The PDK used here is ASAP7 with modified .lib files: the timing, capacitance and power values were changed, while the .lef, .gds and wire RC files are unchanged. All results below are for the modified .lib, and differ from what the original PDK gives.

$ cat src/rtl/vfpu_sequencer_if.sv
// Streamer-side bundle of the vector-FPU job sequencer.
// Handshake semantics: every *_req_start_o is a request that the streamer
// takes in the same cycle it is high; the sequencer only raises it while the
// matching *_ready_start_i is already high, so request implies acceptance.
// The result stream transfers one element on each clock where
// res_valid_i & res_ready_i are both high; the sequencer only observes it.
interface vfpu_sequencer_if #(
    parameter int ADDR_WIDTH = 32,
    parameter int LEN_WIDTH  = 16
);
    logic                       clear_o;
    logic [1:0]                 src_req_start_o;
    logic [1:0]                 src_ready_start_i;
    logic [1:0][ADDR_WIDTH-1:0] src_addr_o;
    logic                       sink_req_start_o;
    logic                       sink_ready_start_i;
    logic [ADDR_WIDTH-1:0]      sink_addr_o;
    logic [LEN_WIDTH-1:0]       trans_size_o;
    logic                       res_valid_i;
    logic                       res_ready_i;
    logic                       sink_done_i;

    modport master (
        output clear_o, src_req_start_o, src_addr_o, sink_req_start_o,
               sink_addr_o, trans_size_o,
        input  src_ready_start_i, sink_ready_start_i, res_valid_i,
               res_ready_i, sink_done_i
    );

    modport slave (
        input  clear_o, src_req_start_o, src_addr_o, sink_req_start_o,
               sink_addr_o, trans_size_o,
        output src_ready_start_i, sink_ready_start_i, res_valid_i,
               res_ready_i, sink_done_i
    );
endinterface

$ cat src/rtl/vfpu_sequencer.sv
// Job sequencer for the vector-FPU HWPE: latches a job, clears the streamer,
// starts both load streams and the store stream together, counts accepted
// results, waits for the store stream to drain and signals completion.
module vfpu_sequencer #(
    parameter int N_CORES    = 2,
    parameter int ADDR_WIDTH = 32,
    parameter int LEN_WIDTH  = 16
) (
    input  logic                  clk_i,
    input  logic                  rst_ni,
    input  logic                  start_i,
    input  logic [ADDR_WIDTH-1:0] addr_a_i,
    input  logic [ADDR_WIDTH-1:0] addr_b_i,
    input  logic [ADDR_WIDTH-1:0] addr_c_i,
    input  logic [LEN_WIDTH-1:0]  len_i,
    input  logic [1:0]            op_i,
    output logic [1:0]            op_o,
    output logic                  busy_o,
    output logic                  done_o,
    output logic [N_CORES-1:0]    evt_o,
    output logic [2:0]            state_o,
    vfpu_sequencer_if.master      strm
);

    typedef enum logic [2:0] {
        S_IDLE       = 3'd0,
        S_CLEAR      = 3'd1,
        S_START      = 3'd2,
        S_RUN        = 3'd3,
        S_WAIT_STORE = 3'd4,
        S_DONE       = 3'd5
    } state_e;

    state_e                r_state;
    state_e                w_state_next;
    logic [ADDR_WIDTH-1:0] r_addr_a;
    logic [ADDR_WIDTH-1:0] r_addr_b;
    logic [ADDR_WIDTH-1:0] r_addr_c;
    logic [LEN_WIDTH-1:0]  r_len;
    logic [LEN_WIDTH-1:0]  r_cnt;
    logic [1:0]            r_op;

    logic w_accept;
    logic w_zero_job;
    logic w_ready_all;
    logic w_hs;
    logic w_last;

    // Only an idle sequencer looks at start_i; zero-length jobs skip the streamer.
    assign w_accept    = (r_state == S_IDLE) && start_i && (len_i != '0);
    assign w_zero_job  = (r_state == S_IDLE) && start_i && (len_i == '0);
    assign w_ready_all = (strm.src_ready_start_i == 2'b11) && strm.sink_ready_start_i;
    assign w_hs        = strm.res_valid_i && strm.res_ready_i;
    assign w_last      = w_hs && (r_cnt == r_len - LEN_WIDTH'(1));

    // State register.
    always_ff @(posedge clk_i) begin
        if (!rst_ni) begin
            r_state <= S_IDLE;
        end else begin
            r_state <= w_state_next;
        end
    end

    // Job latch: captured once per accepted start, held until the next one.
    always_ff @(posedge clk_i) begin
        if (!rst_ni) begin
            r_addr_a <= '0;
            r_addr_b <= '0;
            r_addr_c <= '0;
            r_len    <= '0;
            r_op     <= '0;
        end else if (w_accept) begin
            r_addr_a <= addr_a_i;
            r_addr_b <= addr_b_i;
            r_addr_c <= addr_c_i;
            r_len    <= len_i;
            r_op     <= op_i;
        end
    end

    // Result counter: only RUN counts, and RUN is left on the last element so it never wraps.
    always_ff @(posedge clk_i) begin
        if (!rst_ni) begin
            r_cnt <= '0;
        end else if (w_accept) begin
            r_cnt <= '0;
        end else if ((r_state == S_RUN) && w_hs) begin
            r_cnt <= r_cnt + LEN_WIDTH'(1);
        end
    end

    // Next-state logic.
    always_comb begin
        w_state_next = r_state;
        case (r_state)
            S_IDLE: begin
                if (w_accept) begin
                    w_state_next = S_CLEAR;
                end else if (w_zero_job) begin
                    w_state_next = S_DONE;
                end
            end
            S_CLEAR:      w_state_next = S_START;
            S_START:      if (w_ready_all) w_state_next = S_RUN;
            S_RUN:        if (w_last) w_state_next = S_WAIT_STORE;
            S_WAIT_STORE: if (strm.sink_done_i) w_state_next = S_DONE;
            S_DONE:       w_state_next = S_IDLE;
            default:      w_state_next = S_IDLE;
        endcase
    end

    // Outputs: pulses decoded from state, stream requests gated by all three readies.
    always_comb begin
        strm.clear_o          = 1'b0;
        strm.src_req_start_o  = 2'b00;
        strm.sink_req_start_o = 1'b0;
        done_o                = 1'b0;
        evt_o                 = '0;
        busy_o                = (r_state != S_IDLE);
        strm.src_addr_o       = {r_addr_b, r_addr_a};
        strm.sink_addr_o      = r_addr_c;
        strm.trans_size_o     = r_len;
        op_o                  = r_op;
        state_o               = r_state;
        case (r_state)
            S_CLEAR: strm.clear_o = 1'b1;
            S_START: begin
                if (w_ready_all) begin
                    strm.src_req_start_o  = 2'b11;
                    strm.sink_req_start_o = 1'b1;
                end
            end
            S_DONE: begin
                done_o = 1'b1;
                evt_o  = {N_CORES{1'b1}};
            end
            default: ;
        endcase
    end

endmodule
$ cat src/flat_wrapper.sv
// flat-port wrapper written by rule: the top's interface ports become plain ports
module vfpu_sequencer_flat 
#(
    parameter int N_CORES    = 2,
    parameter int ADDR_WIDTH = 32,
    parameter int LEN_WIDTH  = 16
)
  (clk_i, rst_ni, start_i, addr_a_i, addr_b_i, addr_c_i, len_i, op_i, op_o, busy_o, done_o, evt_o, state_o, strm_clear_o, strm_src_req_start_o, strm_src_addr_o, strm_sink_req_start_o, strm_sink_addr_o, strm_trans_size_o, strm_src_ready_start_i, strm_sink_ready_start_i, strm_res_valid_i, strm_res_ready_i, strm_sink_done_i);
  vfpu_sequencer_if #(.ADDR_WIDTH(ADDR_WIDTH), .LEN_WIDTH(LEN_WIDTH)) strm_i ();
  input  logic clk_i;
  input  logic rst_ni;
  input  logic start_i;
  input  logic [ADDR_WIDTH-1:0] addr_a_i;
  input  logic [ADDR_WIDTH-1:0] addr_b_i;
  input  logic [ADDR_WIDTH-1:0] addr_c_i;
  input  logic [LEN_WIDTH-1:0] len_i;
  input  logic [1:0] op_i;
  output logic [1:0] op_o;
  output logic busy_o;
  output logic done_o;
  output logic [N_CORES-1:0] evt_o;
  output logic [2:0] state_o;
  output wire logic [$bits(strm_i.clear_o)-1:0] strm_clear_o;
  output wire logic [$bits(strm_i.src_req_start_o)-1:0] strm_src_req_start_o;
  output wire logic [$bits(strm_i.src_addr_o)-1:0] strm_src_addr_o;
  output wire logic [$bits(strm_i.sink_req_start_o)-1:0] strm_sink_req_start_o;
  output wire logic [$bits(strm_i.sink_addr_o)-1:0] strm_sink_addr_o;
  output wire logic [$bits(strm_i.trans_size_o)-1:0] strm_trans_size_o;
  input wire logic [$bits(strm_i.src_ready_start_i)-1:0] strm_src_ready_start_i;
  input wire logic [$bits(strm_i.sink_ready_start_i)-1:0] strm_sink_ready_start_i;
  input wire logic [$bits(strm_i.res_valid_i)-1:0] strm_res_valid_i;
  input wire logic [$bits(strm_i.res_ready_i)-1:0] strm_res_ready_i;
  input wire logic [$bits(strm_i.sink_done_i)-1:0] strm_sink_done_i;
  assign strm_clear_o = strm_i.clear_o;
  assign strm_src_req_start_o = strm_i.src_req_start_o;
  assign strm_src_addr_o = strm_i.src_addr_o;
  assign strm_sink_req_start_o = strm_i.sink_req_start_o;
  assign strm_sink_addr_o = strm_i.sink_addr_o;
  assign strm_trans_size_o = strm_i.trans_size_o;
  assign strm_i.src_ready_start_i = strm_src_ready_start_i;
  assign strm_i.sink_ready_start_i = strm_sink_ready_start_i;
  assign strm_i.res_valid_i = strm_res_valid_i;
  assign strm_i.res_ready_i = strm_res_ready_i;
  assign strm_i.sink_done_i = strm_sink_done_i;
  vfpu_sequencer #(.N_CORES(N_CORES), .ADDR_WIDTH(ADDR_WIDTH), .LEN_WIDTH(LEN_WIDTH)) u_core (.clk_i(clk_i), .rst_ni(rst_ni), .start_i(start_i), .addr_a_i(addr_a_i), .addr_b_i(addr_b_i), .addr_c_i(addr_c_i), .len_i(len_i), .op_i(op_i), .op_o(op_o), .busy_o(busy_o), .done_o(done_o), .evt_o(evt_o), .state_o(state_o), .strm(strm_i));
endmodule
$ cat config.mk
export PLATFORM = asap7
export DESIGN_NAME = vfpu_sequencer_flat
export DESIGN_NICKNAME = d
export VERILOG_FILES = /design/src/rtl/vfpu_sequencer_if.sv /design/src/rtl/vfpu_sequencer.sv /design/src/flat_wrapper.sv
export SDC_FILE = /design/constraint.sdc
export NUM_CORES = 1
export LEC_CHECK = 0
export ABC_AREA = 1
export BUFFER_PORTS_ARGS = -buffer_cell BUFx4_ASAP7_75t_R
export CAP_MARGIN = 5
export CORE_ASPECT_RATIO = 2
export CORE_MARGIN = 2
export CORE_UTILIZATION = 30
export CORNER = WC
export CTS_CLUSTER_SIZE = 10
export DETAILED_ROUTE_END_ITERATION = 12
export PLACE_DENSITY = 0.62
export SYNTH_ARGS = -nofsm -noshare
export SYNTH_HDL_FRONTEND = slang
export SYNTH_SLANG_ARGS = --single-unit
export WC_NLDM_LIB_FILES = /design/modified/asap7sc7p5t_AO_RVT_SS_nldm_211120.lib /design/modified/asap7sc7p5t_INVBUF_RVT_SS_nldm_220122.lib /design/modified/asap7sc7p5t_OA_RVT_SS_nldm_211120.lib /design/modified/asap7sc7p5t_SIMPLE_RVT_SS_nldm_211120.lib /design/modified/asap7sc7p5t_SEQ_RVT_SS_nldm_220123.lib
$ cat constraint.sdc
# times in ps, capacitances in fF
create_clock -name clk_i -period 480 [get_ports clk_i]
set_input_delay 24 -clock clk_i [delete_from_list [all_inputs] [get_ports clk_i]]
set_output_delay 24 -clock clk_i [all_outputs]
set_load 2 [all_outputs]
$ cat asap7_excerpts/config.mk
# Excerpt of asap7/config.mk
# The design's config.mk overrides what is set with ?=.
export DONT_USE_CELLS          = *x1p*_ASAP7* *xp*_ASAP7*
export DONT_USE_CELLS          += SDF* ICG*
export PLACE_DENSITY ?= 0.60
export MIN_ROUTING_LAYER       ?= M2
export MIN_CLK_ROUTING_LAYER   ?= M4
export MAX_ROUTING_LAYER       ?= M7
$ cat asap7_excerpts/tech.lef
# Excerpt of asap7/lef/asap7_tech_1x_201209.lef
LAYER M1
  TYPE ROUTING ;
  DIRECTION VERTICAL ;
  PITCH 0.036 ;
  WIDTH 0.018 ;
END M1
LAYER M2
  TYPE ROUTING ;
  DIRECTION HORIZONTAL ;
  WIDTH 0.018 ;
  PITCH 0.045 0.036 ;
END M2
LAYER M3
  TYPE ROUTING ;
  DIRECTION VERTICAL ;
  PITCH 0.036 ;
  WIDTH 0.018 ;
END M3
LAYER M4
  TYPE ROUTING ;
  DIRECTION HORIZONTAL ;
  PITCH 0.048 ;
  WIDTH 0.024 ;
END M4
LAYER M5
  TYPE ROUTING ;
  DIRECTION VERTICAL ;
  PITCH 0.048 ;
  WIDTH 0.024 ;
END M5
LAYER M6
  TYPE ROUTING ;
  DIRECTION HORIZONTAL ;
  PITCH 0.064 ;
  WIDTH 0.032 ;
END M6
LAYER M7
  TYPE ROUTING ;
  DIRECTION VERTICAL ;
  PITCH 0.064 ;
  WIDTH 0.032 ;
  TYPE ROUTING ;
  DIRECTION VERTICAL ;
END M7
# Excerpt of asap7/lef/asap7sc7p5t_28_R_1x_220121a.lef
SITE asap7sc7p5t
  CLASS CORE ;
  SIZE 0.054 BY 0.270 ;
END asap7sc7p5t
$ cat asap7_excerpts/setRC.tcl
# Excerpt of asap7/setRC.tcl
# Resistance in kohm and capacitance in fF, per um of wire. Final timing uses extracted values instead.
set_layer_rc -layer M2 -resistance 4.62311E-02 -capacitance 1.84542E-01
set_layer_rc -layer M3 -resistance 3.63251E-02 -capacitance 1.53955E-01
set_layer_rc -layer M4 -resistance 2.03083E-02 -capacitance 1.89434E-01
set_layer_rc -layer M5 -resistance 1.93005E-02 -capacitance 1.71593E-01
set_layer_rc -layer M6 -resistance 1.18619E-02 -capacitance 1.76146E-01
set_layer_rc -layer M7 -resistance 1.25311E-02 -capacitance 1.47030E-01
set_wire_rc -signal -resistance 3.23151E-02 -capacitance 1.73323E-01
set_wire_rc -clock -resistance 5.13971E-02 -capacitance 1.44549E-01
$ cat asap7_excerpts/modified/cells.lib
/* Modified .lib (not the original ASAP7 values) */
/* An excerpt, not the whole library; the values are the modified ones that the flow read. It holds,
   for a selection of cell families, the type with the most instances after synthesis of run 1. Some
   cells of the worst setup path after synthesis of run 1 are included. Delay tables are given for
   some arcs of that path, cut to the rows and columns near its slews and loads. Of an arc's
   conditions, only those that set its delay on the path are kept. Further tables are examples, with
   their first few index points only. Units and nominal conditions, the same in each file, are given
   once. Everything else is left out. */
/* /design/modified/asap7sc7p5t_AO_RVT_SS_nldm_211120.lib (modified) */
library (asap7sc7p5t_AO_RVT_SS_nldm_211120) {
  delay_model : table_lookup;
  capacitive_load_unit (1,ff);
  leakage_power_unit : "1pW";
  time_unit : "1ps";
  voltage_unit : "1V";
  input_threshold_pct_fall : 50;
  input_threshold_pct_rise : 50;
  nom_voltage : 0.63;
  output_threshold_pct_fall : 50;
  output_threshold_pct_rise : 50;
  slew_lower_threshold_pct_fall : 10;
  slew_lower_threshold_pct_rise : 10;
  slew_upper_threshold_pct_fall : 90;
  slew_upper_threshold_pct_rise : 90;
  lu_table_template (delay_template_7x7_x1) {
    variable_1 : input_net_transition;
    variable_2 : total_output_net_capacitance;
  }
  cell (AOI21x1_ASAP7_75t_R) {
    area : 0.11664;
    leakage_power () {
      value : 3906.94;
    }
    pin (Y) {
      direction : output;
      function : "(!A1 * !B) + (!A2 * !B)";
      timing () {
        related_pin : "A2";
        timing_sense : negative_unate;
        timing_type : combinational;
        cell_rise (delay_template_7x7_x1) {
          index_1 ("40, 80");
          index_2 ("0.36, 0.72");
          values ( \
            "19.9613, 22.8421", \
            "24.6821, 28.2825" \
          );
        }
      }
    }
    pin (A1) {
      direction : input;
      capacitance : 1.48241;
    }
    pin (A2) {
      direction : input;
      capacitance : 1.27491;
    }
    pin (B) {
      direction : input;
      capacitance : 1.53554;
    }
  }
}
/* /design/modified/asap7sc7p5t_INVBUF_RVT_SS_nldm_220122.lib (modified) */
library (asap7sc7p5t_INVBUF_RVT_SS_nldm_211120) {
  lu_table_template (delay_template_7x7_x1) {
    variable_1 : input_net_transition;
    variable_2 : total_output_net_capacitance;
  }
  cell (BUFx2_ASAP7_75t_R) {
    area : 0.0729;
    leakage_power () {
      value : 4299.85;
    }
    pin (Y) {
      direction : output;
      function : "A";
      timing () {
        related_pin : "A";
        timing_sense : positive_unate;
        timing_type : combinational;
        cell_rise (delay_template_7x7_x1) {
          index_1 ("5, 10");
          index_2 ("1.44, 2.88, 5.76");
          values ( \
            "22.4545, 27.3284, 36.2162", \
            "24.1999, 29.0956, 37.8919" \
          );
        }
      }
    }
    pin (A) {
      direction : input;
      capacitance : 0.663515;
    }
  }
  cell (INVx1_ASAP7_75t_R) {
    area : 0.04374;
    leakage_power () {
      value : 1506.25;
    }
    pin (Y) {
      direction : output;
      function : "!A";
    }
    pin (A) {
      direction : input;
      capacitance : 0.74082;
    }
  }
  cell (INVx3_ASAP7_75t_R) {
    area : 0.0729;
    pin (Y) {
      direction : output;
      function : "!A";
      timing () {
        related_pin : "A";
        timing_sense : negative_unate;
        timing_type : combinational;
        cell_fall (delay_template_7x7_x1) {
          index_1 ("80, 160, 320");
          index_2 ("1.44, 2.88, 5.76");
          values ( \
            "24.1908, 31.8124, 43.5766", \
            "32.4866, 43.113, 59.5907", \
            "43.4199, 58.2333, 81.0429" \
          );
        }
      }
    }
    pin (A) {
      direction : input;
      capacitance : 2.10198;
    }
  }
}
/* /design/modified/asap7sc7p5t_OA_RVT_SS_nldm_211120.lib (modified) */
library (asap7sc7p5t_OA_RVT_SS_nldm_211120) {
  lu_table_template (delay_template_7x7_x1) {
    variable_1 : input_net_transition;
    variable_2 : total_output_net_capacitance;
  }
  power_lut_template (power_template_7x7_x1) {
    variable_1 : input_transition_time;
    variable_2 : total_output_net_capacitance;
  }
  cell (OA211x2_ASAP7_75t_R) {
    area : 0.11664;
    leakage_power () {
      value : 3703.79;
    }
    pin (Y) {
      direction : output;
      function : "(A1 * B * C) + (A2 * B * C)";
      internal_power () {
        related_pin : "C";
        when : "(!A1 * A2 * B)";
        rise_power (power_template_7x7_x1) {
          index_1 ("5, 10");
          index_2 ("1.44, 2.88, 5.76");
          values ( \
            "0.0966167, 0.0991486, 0.102749", \
            "0.0961624, 0.0987017, 0.102335" \
          );
        }
      }
    }
    pin (A1) {
      direction : input;
      capacitance : 0.556597;
    }
    pin (A2) {
      direction : input;
      capacitance : 0.592126;
    }
    pin (B) {
      direction : input;
      capacitance : 0.448879;
    }
    pin (C) {
      direction : input;
      capacitance : 0.461442;
    }
  }
  cell (OA21x2_ASAP7_75t_R) {
    area : 0.10206;
    pin (Y) {
      direction : output;
      function : "(A1 * B) + (A2 * B)";
      timing () {
        related_pin : "B";
        timing_sense : positive_unate;
        timing_type : combinational;
        when : "(A1 * !A2)";
        cell_rise (delay_template_7x7_x1) {
          index_1 ("20, 40");
          index_2 ("1.44, 2.88");
          values ( \
            "31.3618, 36.5183", \
            "35.7669, 40.9203" \
          );
        }
      }
    }
    pin (A1) {
      direction : input;
      capacitance : 0.630996;
    }
    pin (A2) {
      direction : input;
      capacitance : 0.667797;
    }
    pin (B) {
      direction : input;
      capacitance : 0.653878;
    }
  }
}
/* /design/modified/asap7sc7p5t_SIMPLE_RVT_SS_nldm_211120.lib (modified) */
library (asap7sc7p5t_SIMPLE_RVT_SS_nldm_211120) {
  lu_table_template (delay_template_7x7_x1) {
    variable_1 : input_net_transition;
    variable_2 : total_output_net_capacitance;
  }
  power_lut_template (power_template_7x7_x1) {
    variable_1 : input_transition_time;
    variable_2 : total_output_net_capacitance;
  }
  cell (AND3x1_ASAP7_75t_R) {
    area : 0.08748;
    leakage_power () {
      value : 2246.62;
    }
    pin (Y) {
      direction : output;
      function : "(A * B * C)";
      timing () {
        related_pin : "A";
        timing_sense : positive_unate;
        timing_type : combinational;
        cell_rise (delay_template_7x7_x1) {
          index_1 ("5, 10");
          index_2 ("0.72, 1.44");
          values ( \
            "45.3082, 53.5504", \
            "47.0184, 55.2121" \
          );
        }
      }
    }
    pin (A) {
      direction : input;
      capacitance : 0.823002;
    }
    pin (B) {
      direction : input;
      capacitance : 0.766699;
    }
    pin (C) {
      direction : input;
      capacitance : 0.765514;
    }
  }
  cell (NAND2x1_ASAP7_75t_R) {
    area : 0.08748;
    leakage_power () {
      value : 2070.4;
    }
    pin (Y) {
      direction : output;
      function : "(!A) + (!B)";
      timing () {
        related_pin : "B";
        timing_sense : negative_unate;
        timing_type : combinational;
        cell_fall (delay_template_7x7_x1) {
          index_1 ("20, 40");
          index_2 ("1.44, 2.88");
          values ( \
            "13.3373, 18.228", \
            "17.4485, 23.5557" \
          );
        }
      }
      internal_power () {
        related_pin : "B";
        rise_power (power_template_7x7_x1) {
          index_1 ("5, 10");
          index_2 ("0.72, 1.44");
          values ( \
            "0.134706, 0.138919", \
            "0.129173, 0.134449" \
          );
        }
      }
    }
    pin (A) {
      direction : input;
      capacitance : 0.961895;
    }
    pin (B) {
      direction : input;
      capacitance : 0.961422;
    }
  }
  cell (NOR2x1_ASAP7_75t_R) {
    area : 0.08748;
    leakage_power () {
      value : 2488.66;
    }
    pin (Y) {
      direction : output;
      function : "(!A * !B)";
      timing () {
        related_pin : "B";
        timing_sense : negative_unate;
        timing_type : combinational;
        cell_rise (delay_template_7x7_x1) {
          index_1 ("10, 20, 40, 80");
          index_2 ("2.88, 5.76, 11.52");
          values ( \
            "26.466, 44.1003, 79.4", \
            "29.3963, 47.0336, 82.0699", \
            "35.4819, 53.1034, 88.25", \
            "45.5635, 65.5908, 100.664" \
          );
        }
      }
    }
    pin (A) {
      direction : input;
      capacitance : 1.42911;
    }
    pin (B) {
      direction : input;
      capacitance : 1.45259;
    }
  }
  cell (OR3x1_ASAP7_75t_R) {
    area : 0.08748;
    leakage_power () {
      value : 1946.82;
    }
    pin (Y) {
      direction : output;
      function : "(A) + (B) + (C)";
      timing () {
        related_pin : "A";
        timing_sense : positive_unate;
        timing_type : combinational;
        cell_fall (delay_template_7x7_x1) {
          index_1 ("10, 20, 40");
          index_2 ("1.44, 2.88");
          values ( \
            "47.4699, 56.6843", \
            "49.7267, 58.9274", \
            "55.3463, 64.5524" \
          );
        }
      }
    }
    pin (A) {
      direction : input;
      capacitance : 0.752375;
    }
    pin (B) {
      direction : input;
      capacitance : 0.699937;
    }
    pin (C) {
      direction : input;
      capacitance : 0.700651;
    }
  }
  cell (XOR2x2_ASAP7_75t_R) {
    area : 0.16038;
    leakage_power () {
      value : 5266.45;
    }
    pin (Y) {
      direction : output;
      function : "(A * !B) + (!A * B)";
      timing () {
        related_pin : "A";
        timing_sense : positive_unate;
        timing_type : combinational;
        when : "!B";
        cell_rise (delay_template_7x7_x1) {
          index_1 ("5, 10");
          index_2 ("1.44, 2.88, 5.76");
          values ( \
            "30.7768, 36.4654, 46.2668", \
            "32.1338, 37.8103, 47.6048" \
          );
        }
      }
    }
    pin (A) {
      direction : input;
      capacitance : 0.838782;
    }
    pin (B) {
      direction : input;
      capacitance : 0.892144;
    }
  }
}
/* /design/modified/asap7sc7p5t_SEQ_RVT_SS_nldm_220123.lib (modified) */
library (asap7sc7p5t_SEQ_RVT_SS_nldm_220123) {
  lu_table_template (delay_template_7x7) {
    variable_1 : input_net_transition;
    variable_2 : total_output_net_capacitance;
  }
  power_lut_template (passive_power_template_7x1) {
    variable_1 : input_transition_time;
  }
  cell (DFFHQNx1_ASAP7_75t_R) {
    area : 0.2916;
    leakage_power () {
      value : 6076.1;
    }
    pin (QN) {
      direction : output;
      function : "IQN";
      timing () {
        related_pin : "CLK";
        timing_sense : non_unate;
        timing_type : rising_edge;
        cell_rise (delay_template_7x7) {
          index_1 ("5, 10");
          index_2 ("1.44, 2.88, 5.76");
          values ( \
            "72.708, 84.5945, 104.65", \
            "74.4197, 86.3118, 106.364" \
          );
        }
      }
    }
    pin (CLK) {
      direction : input;
      capacitance : 0.477903;
      internal_power () {
        when : "(!D * !QN)";
        fall_power (passive_power_template_7x1) {
          index_1 ("5, 10, 20");
          values ( \
            "0.401659, 0.399787, 0.396141" \
          );
        }
      }
    }
    pin (D) {
      direction : input;
      capacitance : 0.561457;
    }
    ff (IQN,IQNN) {
      clocked_on : "CLK";
      next_state : "!D";
    }
  }
}
The following results are with the modified .lib, not the original.
Word-level counts from Yosys, hierarchy flattened:

Cells that the tools add are included.

* input bits: 123
* register bits after elaboration: 133

* add/sub/neg operators: 2
* equal/unequal tests: 11
* reductions and logical operators: 13
* mux-type cells: 13
* bitwise gates (word level): 1

Operators with widths (number)
* adder 16 x 1 -> 16 bit (second input constant): 1
* == test 16 bit: 1
* zero test 16 bit: 1
* nonzero test 16 bit: 1
* subtractor 16 x 1 -> 16 bit (second input constant): 1
* two-way mux 3 bit: 5
* one-hot mux 3 bit (5 select lines): 1
* logical AND 1 bit: 7
* == test 3 x 2 -> 1 bit (second input constant): 2
* == test 3 bit (second input constant): 2
* two-way mux 2 bit: 3
* two-way mux 1 bit: 4
* != test 2 x 1 -> 1 bit (second input constant): 2
* AND reduction 4 bit: 1
* == test 3 x 1 -> 1 bit (second input constant): 1
* zero test 3 bit: 1
* != test 3 x 1 -> 1 bit (second input constant): 1
* nonzero test 3 bit: 1
* == test 2 bit (second input constant): 1
* != test 2 bit (second input constant): 1
* OR reduction 2 bit: 1
* NOT 1 bit: 1

Logic depth before layout (Yosys ltp):

Gate-level depths: netlist of run 1.

* word-level depth: 6
* mapped depth: 13

Worst setup path after synthesis of run 1:

No wires, ideal clock.

* path type: reg2reg
* start point: reg u_core.r_state[2] (netlist: u_core.state_o[2])
* end point: reg u_core.r_cnt[7]
* clock period less this slack: 463.1 ps
* setup time: 26.6 ps
* data required time: 453.4 ps
* path buffers: 0
* cell stages (with the launch flop): 10
* path slack: 16.9 ps
* data arrival time: 436.5 ps
* path through: DFFHQNx1 INVx3 OR3x2 NOR2x2 NAND2x1 NOR2x1 NAND2x2 OR3x1 AOI21x1 OA21x2

* word-level cells in the longest chain between the ends: 4
* elaborated cells on any way between the ends: 6
* those cells by class: eq/ne: 1; reduce/logical: 5

Ends and longest elaborated chain
* start: declaration: RTL line vfpu_sequencer.sv:34 `state_e r_state;`
* start signal: assignment: RTL line vfpu_sequencer.sv:61 `r_state <= w_state_next;`
* zero test 3 bit: RTL line vfpu_sequencer.sv:50 `assign w_accept = (r_state == S_IDLE) && start_i && (len_i != '0);`
* logical AND 1 bit (2 in series): RTL line vfpu_sequencer.sv:50
* OR reduction 2 bit (no source line)
* end signal: assignment: RTL line vfpu_sequencer.sv:89 `r_cnt <= r_cnt + LEN_WIDTH'(1);`
* end: declaration: RTL line vfpu_sequencer.sv:40 `logic [LEN_WIDTH-1:0] r_cnt;`

Parallel ways exist; a longest one is shown, timed or not.
A chain may end at the register's enable or synchronous reset.

Worst setup path in the final report of run 1:

* start point: reg u_core.r_state[0] (netlist: u_core.state_o[0])
* end point: reg u_core.r_cnt[7]

Same word-level chain as after synthesis.

Cells and area after synthesis of run 1, for the excerpt's cell types:

Instances and area
* NAND2x1: number 166, area of all instances 14.522 sq um
* INVx1: number 150, area of all instances 6.561 sq um
* DFFHQNx1: number 133, area of all instances 38.783 sq um
* OA211x2: number 112, area of all instances 13.064 sq um
* BUFx2: number 39, area of all instances 2.843 sq um
* NOR2x1: number 34, area of all instances 2.974 sq um
* XOR2x2: number 21, area of all instances 3.368 sq um
* AOI21x1: number 12, area of all instances 1.400 sq um
* OR3x1: number 7, area of all instances 0.612 sq um
* OA21x2: number 6, area of all instances 0.612 sq um
* AND3x1: number 3, area of all instances 0.262 sq um
* INVx3: number 2, area of all instances 0.146 sq um
* types not in the excerpt (15): number 64, area of all instances 8.092 sq um
* all cells: number 749, area of all instances 93.239 sq um

Slew, load and delay along the worst setup path after synthesis of run 1:

No wires, ideal clock.

* path type: reg2reg
* clock arrival at the launching flip-flop: 0.0 ps

Arc by arc
* DFFHQNx1: arc CLK to QN, edges rise to rise, slew at the input 0.0 ps, fanout 5, load 5.73 fF, cell delay 102.7 ps, arrival at the output 102.7 ps
* INVx3: arc A to Y, edges rise to fall, slew at the input 91.9 ps, fanout 5, load 5.31 fF, cell delay 44.0 ps, arrival at the output 146.7 ps
* OR3x2: arc A to Y, edges fall to fall, slew at the input 47.2 ps, fanout 2, load 3.85 fF, cell delay 72.5 ps, arrival at the output 219.3 ps
* NOR2x2: arc B to Y, edges fall to rise, slew at the input 37.0 ps, fanout 3, load 3.04 fF, cell delay 25.7 ps, arrival at the output 245.0 ps
* NAND2x1: arc B to Y, edges rise to fall, slew at the input 33.0 ps, fanout 2, load 2.19 fF, cell delay 19.0 ps, arrival at the output 264.0 ps
* NOR2x1: arc B to Y, edges fall to rise, slew at the input 22.6 ps, fanout 3, load 3.35 fF, cell delay 33.0 ps, arrival at the output 297.0 ps
* NAND2x2: arc B to Y, edges rise to fall, slew at the input 56.5 ps, fanout 5, load 5.10 fF, cell delay 25.2 ps, arrival at the output 322.2 ps
* OR3x1: arc A to Y, edges fall to fall, slew at the input 30.6 ps, fanout 3, load 2.76 fF, cell delay 61.2 ps, arrival at the output 383.4 ps
* AOI21x1: arc A2 to Y, edges fall to rise, slew at the input 40.1 ps, fanout 1, load 0.65 fF, cell delay 22.3 ps, arrival at the output 405.7 ps
* OA21x2: arc B to Y, edges rise to rise, slew at the input 31.9 ps, fanout 1, load 0.56 fF, cell delay 30.8 ps, arrival at the output 436.5 ps

* data arrival time: 436.5 ps
* data required time: 453.4 ps
* path slack: 16.9 ps

The following results are with the modified .lib, not the original.
==> impl_metrics.xml, run 1 <==
<?xml version="1.0" encoding="UTF-8"?>
<metrics>
  <group name="clock_network">
    <metric name="cts_max_path_buffers" unit="">2</metric>
    <metric name="cts-buffers-inserted" unit="">17</metric>
    <metric name="htree_levels" unit="">4</metric>
    <metric name="cts_tree" unit="">built</metric>
    <metric name="worstSkewPairLatency" unit="ps">121</metric>
    <metric name="worst_setup_hold_path_clk_slew" unit="ps">19</metric>
    <metric name="clock_tree.root_cell" unit="">BUFx8</metric>
    <metric name="clkSinkCount" unit="">133</metric>
  </group>
  <group name="worst_setup_path">
    <metric name="worstSetupStartpointType" unit="">register</metric>
    <metric name="type_of_the_worst_setup_path" unit="">reg -&gt; reg</metric>
    <metric name="critical_path_s_top_delay_family" unit="">simple AND/OR/NAND/NOR gates</metric>
    <metric name="critical_path.reg2reg.endpoint" unit="">u_core.r_cnt[7]$_SDFFE_PP0P_</metric>
    <metric name="reg2reg_from" unit="">u_core.state_o[0]$_SDFFE_PN0P_</metric>
    <metric name="cp.buffers_inverters" unit="">1</metric>
    <metric name="setup.reg_to_reg.worst_slack" unit="ps">22</metric>
    <metric name="reg2regPathDepth" unit="">9</metric>
    <metric name="critical-path-slowest-cell" unit="">DFFHQNx1</metric>
    <metric name="critical_path_arrival" unit="ps">549</metric>
    <metric name="critical_path_peak_fanout" unit="">5</metric>
    <metric name="timing.critical_path.cells" unit="">BUFx6f, OR3x2, NOR2x2, NAND2x1, NOR2x1, NAND2x2, OR3x1, AOI21x1, OA21x2</metric>
    <metric name="setup.worst_path.end_class" unit="">register</metric>
    <metric name="worst_path_largest_cell_delay" unit="ps">97</metric>
    <metric name="worstPathRequired" unit="ps">572</metric>
  </group>
  <group name="finish">
    <metric name="fraction_of_final_layout_cells_with_drive_strength_greater_than_1" unit="%">56.1</metric>
    <metric name="syn_to_final_growth" unit="%">57.9</metric>
    <metric name="nNetsFinal" unit="">1352</metric>
    <metric name="fill_cells" unit="">1479</metric>
    <metric name="final_cell_mix" unit="">251 x BUFx2, 247 x BUFx4, 166 x NAND2x1</metric>
    <metric name="multiInputGateArea" unit="um^2">44.4</metric>
    <metric name="antenna-diode-count" unit="">0</metric>
    <metric name="sequential_cell_area" unit="um^2">38.8</metric>
    <metric name="final_common_cell" unit="">BUFx2</metric>
  </group>
  <group name="sta">
    <metric name="number_of_max_slew_violations_in_the_final_report" unit="">0</metric>
    <metric name="final.min_clock_period" unit="ps">458</metric>
    <metric name="setup_viol" unit="">0</metric>
    <metric name="worst-slew-pin-transition" unit="ps">210</metric>
    <metric name="achievable-frequency" unit="MHz">2190</metric>
    <metric name="rsz0062_at_grt" unit="">no</metric>
    <metric name="setup_total_negative_slack" unit="ps">0</metric>
    <metric name="hold-worst-slack" unit="ps">6.29</metric>
    <metric name="finalHoldViolations" unit="">0</metric>
    <metric name="final.period_utilization" unit="%">95.3</metric>
    <metric name="worst_clock_skew" unit="ps">13.8</metric>
    <metric name="max-slew-margin-rel" unit="%">34.5</metric>
  </group>
  <group name="place">
    <metric name="buffers_on_ports" unit="">247</metric>
    <metric name="place.detailed.hpwl" unit="mm">2.16</metric>
    <metric name="gp_congestion" unit="">0.560</metric>
  </group>
  <group name="grt">
    <metric name="grt_use_total" unit="%">7.33</metric>
    <metric name="globalRoute.totalOverflow" unit="">0</metric>
    <metric name="grt_pass1_wl" unit="mm">4.32</metric>
    <metric name="grt_pass1_vias" unit="">8031</metric>
    <metric name="grt_max_degree" unit="">65</metric>
  </group>
  <group name="synth">
    <metric name="syn_area_per_cell" unit="um^2">0.124</metric>
    <metric name="synth.ff_latch_count" unit="">133</metric>
    <metric name="postSynthCellCount" unit="">749</metric>
    <metric name="synthesis.nets" unit="">872</metric>
    <metric name="yosys_warnings" unit="">1</metric>
    <metric name="synth-seq-area-share" unit="%">41.6</metric>
    <metric name="synth.distinct_cells" unit="">27</metric>
    <metric name="synthesis.area" unit="um^2">93.2</metric>
  </group>
  <group name="routing">
    <metric name="drtAntennaViolNets" unit="">0</metric>
    <metric name="drtPass1Iterations" unit="">4</metric>
    <metric name="routed-wl-m3" unit="mm">1.42</metric>
    <metric name="wl_per_cell" unit="um">1.99</metric>
    <metric name="route.m4.wl" unit="um">360</metric>
    <metric name="dr_total_vias" unit="">8111</metric>
    <metric name="post-route-drc-count" unit="">0</metric>
    <metric name="vias_per_cell" unit="">5.70</metric>
    <metric name="route.final.wire_length" unit="mm">2.84</metric>
    <metric name="drt-m2-wl" unit="um">879</metric>
    <metric name="iteration_0_drc_count_of_the_detailed_router" unit="">158</metric>
  </group>
  <group name="floorplanning">
    <metric name="vertical_extent_of_the_die" unit="um">28.9</metric>
    <metric name="coreArea" unit="um^2">304</metric>
    <metric name="floorplan.initialDensity" unit="%">30.7</metric>
    <metric name="die_width" unit="um">16.5</metric>
    <metric name="fp-row-count" unit="">91</metric>
    <metric name="pin_count" unit="">248</metric>
    <metric name="die_area" unit="um^2">476</metric>
  </group>
  <group name="job">
    <metric name="maxCapViolations" unit="">0</metric>
  </group>
  <group name="min_path">
    <metric name="min_path_type" unit="">in -&gt; reg</metric>
    <metric name="timing.hold.worst_endpoint" unit="">u_core.r_addr_b[6]$_SDFFE_PN0P_</metric>
    <metric name="min_from" unit="">addr_b_i[6]</metric>
    <metric name="whs_path_depth" unit="">4</metric>
  </group>
  <group name="power_and_ir_drop">
    <metric name="power_density" unit="nW/um^2">9060</metric>
    <metric name="leakagePower" unit="nW">4180</metric>
    <metric name="max_vdd_drop" unit="mV">2.59</metric>
  </group>
  <group name="outcome">
    <metric name="status" unit="">finished clean</metric>
  </group>
</metrics>
[layer usage]
metal	track usage, %	up-vias	share of wire (%)
M1	-	3320	-
M2	12.3	4194	31
M3	15.6	458	50
M4	4.83	139	13
M5	3.13	0	6.3
M6	0	0	0
M7	0	-	0
[worst max path at each step]
stage                                              from                        endpoint  slack (ps)  depth (start not counted)
2_1_floorplan            u_core.state_o[2]$_SDFFE_PN0P_    u_core.r_cnt[7]$_SDFFE_PP0P_          17                          9
5_1_grt        u_core.strm.trans_size_o[3]$_SDFFE_PN0P_  u_core.state_o[2]$_SDFFE_PN0P_           7                         12
3_3_place_gp   u_core.strm.trans_size_o[3]$_SDFFE_PN0P_  u_core.state_o[2]$_SDFFE_PN0P_          29                         12
3_5_place_dp   u_core.strm.trans_size_o[3]$_SDFFE_PN0P_  u_core.state_o[2]$_SDFFE_PN0P_          27                         12
4_1_cts                  u_core.state_o[0]$_SDFFE_PN0P_         strm_src_req_start_o[1]          13                          5
6_report                 u_core.state_o[0]$_SDFFE_PN0P_    u_core.r_cnt[7]$_SDFFE_PP0P_          22                          9
[power breakdown]
part           leakage, nW  internal [W]  switching [W]
Clock                  356      0.000163       0.000140
Sequential             697      0.000355      0.0000621
Combinational         3130      0.000259       0.000350
[worst reg2reg max path: stages (launching register included)]
cell and delay, ps:
DFFHQNx1 97, BUFx6f 39, OR3x2 68, NOR2x2 28
NAND2x1 20, NOR2x1 36, NAND2x2 27, OR3x1 64
AOI21x1 24, OA21x2 32
[Yosys cell counts]
library cell  number  area, um^2
OR2x2              2       0.175
AND2x2             1      0.0875
OR3x2              1       0.102
AND3x1             3       0.262
NAND2x1          166        14.5
OAI21x1           12        1.40
INVx1            150        6.56
INVx3              2       0.146
OR4x1              5       0.510
NOR2x2             2       0.292
AOI21x1           12        1.40
DFFHQNx1         133        38.8
INVx2              2       0.117
XNOR2x2            5       0.802
NAND3x1           17        2.73
AO21x1             4       0.350
NAND2x2            5       0.729
OA21x2             6       0.612
AND3x2             1       0.102
XOR2x2            21        3.37
OR3x1              7       0.612
BUFx3              5       0.437
OA211x2          112        13.1
NOR2x1            34        2.97
NOR3x1             1       0.160
AND4x1             1       0.102
BUFx2             39        2.84
[cell families (layout without fill, tap and decap cells)]
family	count (synthesis)	in the layout	share of synthesized area [%]
simple gates	246	246	25.1
buf+inv	198	691	10.8
compound gates	146	146	18.0
flops	133	133	41.6
xor+xnor	26	26	4.47
[repair_timing]
action,in CTS,in global routing
setup endpoints to repair,0,3
endpoints found under the hold margin,116,0
resized for setup,0,0
hold buffers,230,0
setup buffers,0,1
[layout make-up]
class	instances	area share (%)
tap	182	3.60
sequential	133	26.3
inverter	154	4.63
clock inverter	9	0.455
multi-input combinational	418	30.1
timing repair buffer	505	30.2
clock buffer	23	4.60
[sequential cells by signal (all words and copies together) (netlist names)]
signal                    flops
u_core.r_addr_b              32
u_core.r_addr_a              32
u_core.strm.sink_addr_o      32
u_core.state_o                3
u_core.op_o                   2
u_core.strm.trans_size_o     16
u_core.r_cnt                 16
[stage by stage]
stage	util (%)	std cells	total power (W)	setup WS [ps]	cell area [um^2]
floorplan	-	749	0.000837	16.9	93.2
global placement	40.4	1161	0.00102	29.4	123
finish	48.5	1424	0.00133	22.4	147
global route	48.5	1424	0.00139	6.65	147
detailed placement	40.4	1161	0.00102	26.9	123
CTS	48.4	1423	0.00134	13.4	147
Note: power is estimated with default switching activity, not from simulation.
==> run 2: changes to the inputs <==
--- a/config.mk
+++ b/config.mk
@@ -5,16 +5,16 @@
 export SDC_FILE = /design/constraint.sdc
 export NUM_CORES = 1
 export LEC_CHECK = 0
-export ABC_AREA = 1
+export ABC_AREA = 0
 export BUFFER_PORTS_ARGS = -buffer_cell BUFx4_ASAP7_75t_R
 export CAP_MARGIN = 5
 export CORE_ASPECT_RATIO = 2
 export CORE_MARGIN = 2
-export CORE_UTILIZATION = 30
+export CORE_UTILIZATION = 51
 export CORNER = WC
 export CTS_CLUSTER_SIZE = 10
 export DETAILED_ROUTE_END_ITERATION = 12
-export PLACE_DENSITY = 0.62
+export PLACE_DENSITY = 0.91
 export SYNTH_ARGS = -nofsm -noshare
 export SYNTH_HDL_FRONTEND = slang
 export SYNTH_SLANG_ARGS = --single-unit
The following results are with the modified .lib, not the original.
==> impl_metrics.xml, run 2 <==
<?xml version="1.0" encoding="UTF-8"?>
<metrics>
  <group name="sta">
    <metric name="final.min_clock_period" unit="ps">584</metric>
    <metric name="worst-slew-pin-transition" unit="ps">274</metric>
    <metric name="setup_viol" unit="">19</metric>
    <metric name="achievable-frequency" unit="MHz">1710</metric>
    <metric name="worst_clock_skew" unit="ps">9.63</metric>
    <metric name="rsz0062_at_grt" unit="">yes</metric>
    <metric name="finalHoldViolations" unit="">0</metric>
    <metric name="max-slew-margin-rel" unit="%">14.3</metric>
    <metric name="layout_setup_ws" unit="ps">-104</metric>
    <metric name="number_of_max_slew_violations_in_the_final_report" unit="">0</metric>
    <metric name="final.period_utilization" unit="%">122</metric>
  </group>
  <group name="synth">
    <metric name="post_synth_main_area_contributors" unit="">DFFHQNx1 44%, OA211x2 15%, NAND2x1 13%</metric>
    <metric name="post-synth-top-area-cell" unit="">DFFHQNx1</metric>
    <metric name="synth-seq-area-share" unit="%">43.8</metric>
    <metric name="postSynthCellCount" unit="">687</metric>
    <metric name="post-synth-top-count-cell" unit="">DFFHQNx1</metric>
    <metric name="yosys-top-cells-count" unit="">133 x DFFHQNx1, 129 x NAND2x1, 123 x INVx1, 114 x OA211x2, 46 x BUFx2</metric>
    <metric name="synthesis.nets" unit="">810</metric>
    <metric name="syn_area_per_cell" unit="um^2">0.129</metric>
    <metric name="synth.ff_latch_count" unit="">133</metric>
    <metric name="yosys_warnings" unit="">1</metric>
    <metric name="synth.distinct_cells" unit="">33</metric>
    <metric name="synthesis.area" unit="um^2">88.6</metric>
    <metric name="yosysTopAreaCellShare" unit="%">43.8</metric>
    <metric name="synth_async_sr_flop_share" unit="%">0</metric>
    <metric name="synth-main-ff-cell" unit="">DFFHQNx1</metric>
  </group>
  <group name="routing">
    <metric name="dr_total_vias" unit="">9797</metric>
    <metric name="post-route-drc-count" unit="">0</metric>
    <metric name="route.m4.wl" unit="um">520</metric>
    <metric name="route.final.wire_length" unit="mm">4.02</metric>
    <metric name="drtPass1Iterations" unit="">4</metric>
    <metric name="drt-m2-wl" unit="mm">1.05</metric>
    <metric name="routed-wl-m3" unit="mm">2.11</metric>
    <metric name="vias_per_cell" unit="">6.84</metric>
    <metric name="drtAntennaViolNets" unit="">0</metric>
    <metric name="wl_per_cell" unit="um">2.81</metric>
    <metric name="iteration_0_drc_count_of_the_detailed_router" unit="">218</metric>
  </group>
  <group name="clock_network">
    <metric name="clock_tree.root_cell" unit="">BUFx4</metric>
    <metric name="cts-buffers-inserted" unit="">17</metric>
    <metric name="htree_levels" unit="">4</metric>
    <metric name="worstSkewPairLatency" unit="ps">129</metric>
    <metric name="clkSinkCount" unit="">133</metric>
    <metric name="cts_max_path_buffers" unit="">2</metric>
    <metric name="worst_setup_hold_path_clk_slew" unit="ps">24</metric>
    <metric name="cts_tree" unit="">built</metric>
  </group>
  <group name="finish">
    <metric name="fraction_of_final_layout_cells_with_drive_strength_greater_than_1" unit="%">64.8</metric>
    <metric name="antenna-diode-count" unit="">0</metric>
    <metric name="sequential_cell_area" unit="um^2">38.8</metric>
    <metric name="post-route-util" unit="%">88.5</metric>
    <metric name="final_common_cell" unit="">BUFx2</metric>
    <metric name="multiInputGateArea" unit="um^2">41.4</metric>
    <metric name="final_cell_mix" unit="">359 x BUFx2, 248 x BUFx4, 132 x DFFHQNx1</metric>
    <metric name="layout.cells.non_filler" unit="">1433</metric>
    <metric name="nNetsFinal" unit="">1407</metric>
    <metric name="syn_to_final_growth" unit="%">69.2</metric>
    <metric name="fill_cells" unit="">473</metric>
  </group>
  <group name="place">
    <metric name="gp_congestion" unit="">0.589</metric>
    <metric name="dpl.cell_count" unit="">1092</metric>
    <metric name="buffers_on_ports" unit="">247</metric>
    <metric name="place.detailed.hpwl" unit="mm">2.01</metric>
  </group>
  <group name="power_and_ir_drop">
    <metric name="leakagePower" unit="nW">4360</metric>
    <metric name="power_density" unit="nW/um^2">8970</metric>
    <metric name="max_vdd_drop" unit="mV">3.64</metric>
  </group>
  <group name="outcome">
    <metric name="failed_checks" unit="">negative setup slack</metric>
    <metric name="status" unit="">finished, violations left</metric>
  </group>
  <group name="min_path">
    <metric name="min_path_type" unit="">in -&gt; reg</metric>
  </group>
  <group name="worst_setup_path">
    <metric name="worstSetupStartpointType" unit="">register</metric>
    <metric name="setup.worst_path.end_class" unit="">register</metric>
    <metric name="worstPathRequired" unit="ps">584</metric>
    <metric name="critical_path_peak_fanout" unit="">6</metric>
    <metric name="setup.reg_to_reg.worst_slack" unit="ps">-104</metric>
    <metric name="critical_path_arrival" unit="ps">687</metric>
    <metric name="crit_path_start" unit="">u_core.state_o[2]$_SDFFE_PN0P_</metric>
    <metric name="endpoint" unit="">u_core.r_cnt[15]$_SDFFE_PP0P_</metric>
    <metric name="critical-path-slowest-cell" unit="">DFFHQNx2</metric>
    <metric name="timing.critical_path.cells" unit="">INVx8, OR5x2, OR5x2, OR5x2, OR4x2, XOR2x2, AND2x2</metric>
    <metric name="reg2regPathDepth" unit="">7</metric>
    <metric name="cp_common_cell" unit="">OR5x2</metric>
    <metric name="critical_path_s_top_delay_family" unit="">simple AND/OR/NAND/NOR gates</metric>
    <metric name="cp_num_cells" unit="">7</metric>
    <metric name="reg2reg_from" unit="">u_core.state_o[2]$_SDFFE_PN0P_</metric>
    <metric name="type_of_the_worst_setup_path" unit="">reg -&gt; reg</metric>
    <metric name="critical_path.reg2reg.endpoint" unit="">u_core.r_cnt[15]$_SDFFE_PP0P_</metric>
    <metric name="worst_path_largest_cell_delay" unit="ps">104</metric>
    <metric name="cp.buffers_inverters" unit="">1</metric>
  </group>
  <group name="floorplanning">
    <metric name="die_area" unit="um^2">302</metric>
    <metric name="pin_count" unit="">248</metric>
    <metric name="floorplan.initialDensity" unit="%">52.3</metric>
    <metric name="coreArea" unit="um^2">170</metric>
    <metric name="fp-row-count" unit="">68</metric>
    <metric name="die_width" unit="um">13.3</metric>
    <metric name="vertical_extent_of_the_die" unit="um">22.6</metric>
  </group>
  <group name="grt">
    <metric name="grt_pass1_vias" unit="">8645</metric>
    <metric name="globalRoute.totalOverflow" unit="">0</metric>
    <metric name="grt_use_total" unit="%">13.2</metric>
    <metric name="grt_max_degree" unit="">119</metric>
    <metric name="grt_pass1_wl" unit="mm">4.97</metric>
  </group>
  <group name="job">
    <metric name="maxCapViolations" unit="">0</metric>
  </group>
</metrics>
-- run 2: layer usage --
layer / vias to the layer above / global-route usage [%] / part of all wire, %
M1: 3452 / - / -
M2: 5090 / 22.0 / 26
M3: 1005 / 30.0 / 53
M4: 244 / 6.33 / 13
M5: 4 / 5.63 / 8.2
M6: 2 / 0 / 0
M7: - / 0 / 0.20
-- run 2: timing repair --
action,4_1_cts,5_1_grt
hold endpoints to repair,114,70
pin swaps,11,2
resized for setup,11,2
setup buffers,6,1
endpoints found under the setup margin,128,71
hold buffers,227,72
cloned,3,0
-- run 2: worst min path at each step --
stage	startpoint	end	slack [ps]	cells past startpoint
6_report	addr_c_i[31]	u_core.strm.sink_addr_o[31]$_SDFFE_PN0P_	2	4
4_1_cts	len_i[0]	u_core.strm.trans_size_o[0]$_SDFFE_PN0P_	-46	2
3_3_place_gp	addr_a_i[3]	u_core.r_addr_a[3]$_SDFFE_PN0P_	84	2
3_5_place_dp	addr_c_i[17]	u_core.strm.sink_addr_o[17]$_SDFFE_PN0P_	84	2
2_1_floorplan	op_i[0]	u_core.op_o[0]$_SDFFE_PN0P_	50	1
5_1_grt	addr_c_i[31]	u_core.strm.sink_addr_o[31]$_SDFFE_PN0P_	-3	4
-- run 2: cells by family (layout without fill, tap and decap cells) --
logic type	Yosys count	count (layout)	share of synthesized area [%]
AOI/OAI and AO/OA	139	140	18.1
buffers and inverters	174	782	10.6
and+or+nand+nor	213	214	22.4
xor gates and xnor gates	28	28	5.07
DFF	133	133	43.8
-- run 2: final cells by class --
type,count,share of cell area [%]
repair buffers,626,36.0
multi-input cells,382,27.6
flip-flops and latches,133,25.9
inverters,124,3.68
clock buffers,24,3.63
well taps,136,2.64
clock inverters,8,0.603
-- run 2: worst reg2reg max path, stage by stage, from the launching register on --
cell and delay, ps:
DFFHQNx2 104, INVx8 20, OR5x2 80, OR5x2 83
OR5x2 100, OR4x2 81, XOR2x2 51, AND2x2 42
-- run 2: power by group --
| group | switching [W] | internal, W |
|---|---|---|
| registers | 0.0000677 | 0.000345 |
| clock network | 0.000136 | 0.000131 |
| logic | 0.000380 | 0.000281 |
-- run 2: per-stage QoR --
stage	setup TNS, ps	area [um^2]	power (W)	setup slack, ps	hold WS, ps
5_1_grt	-1229	150	0.00137	-111	-2.81
4_1_cts	-931	145	0.00127	-103	-46.1
3_3_place_gp	-2605	120	0.000978	-131	84.1
2_1_floorplan	-1117	88.9	0.000801	-153	50.3
6_report	-1018	150	0.00134	-104	2.31
3_5_place_dp	-2642	120	0.000986	-134	84.4
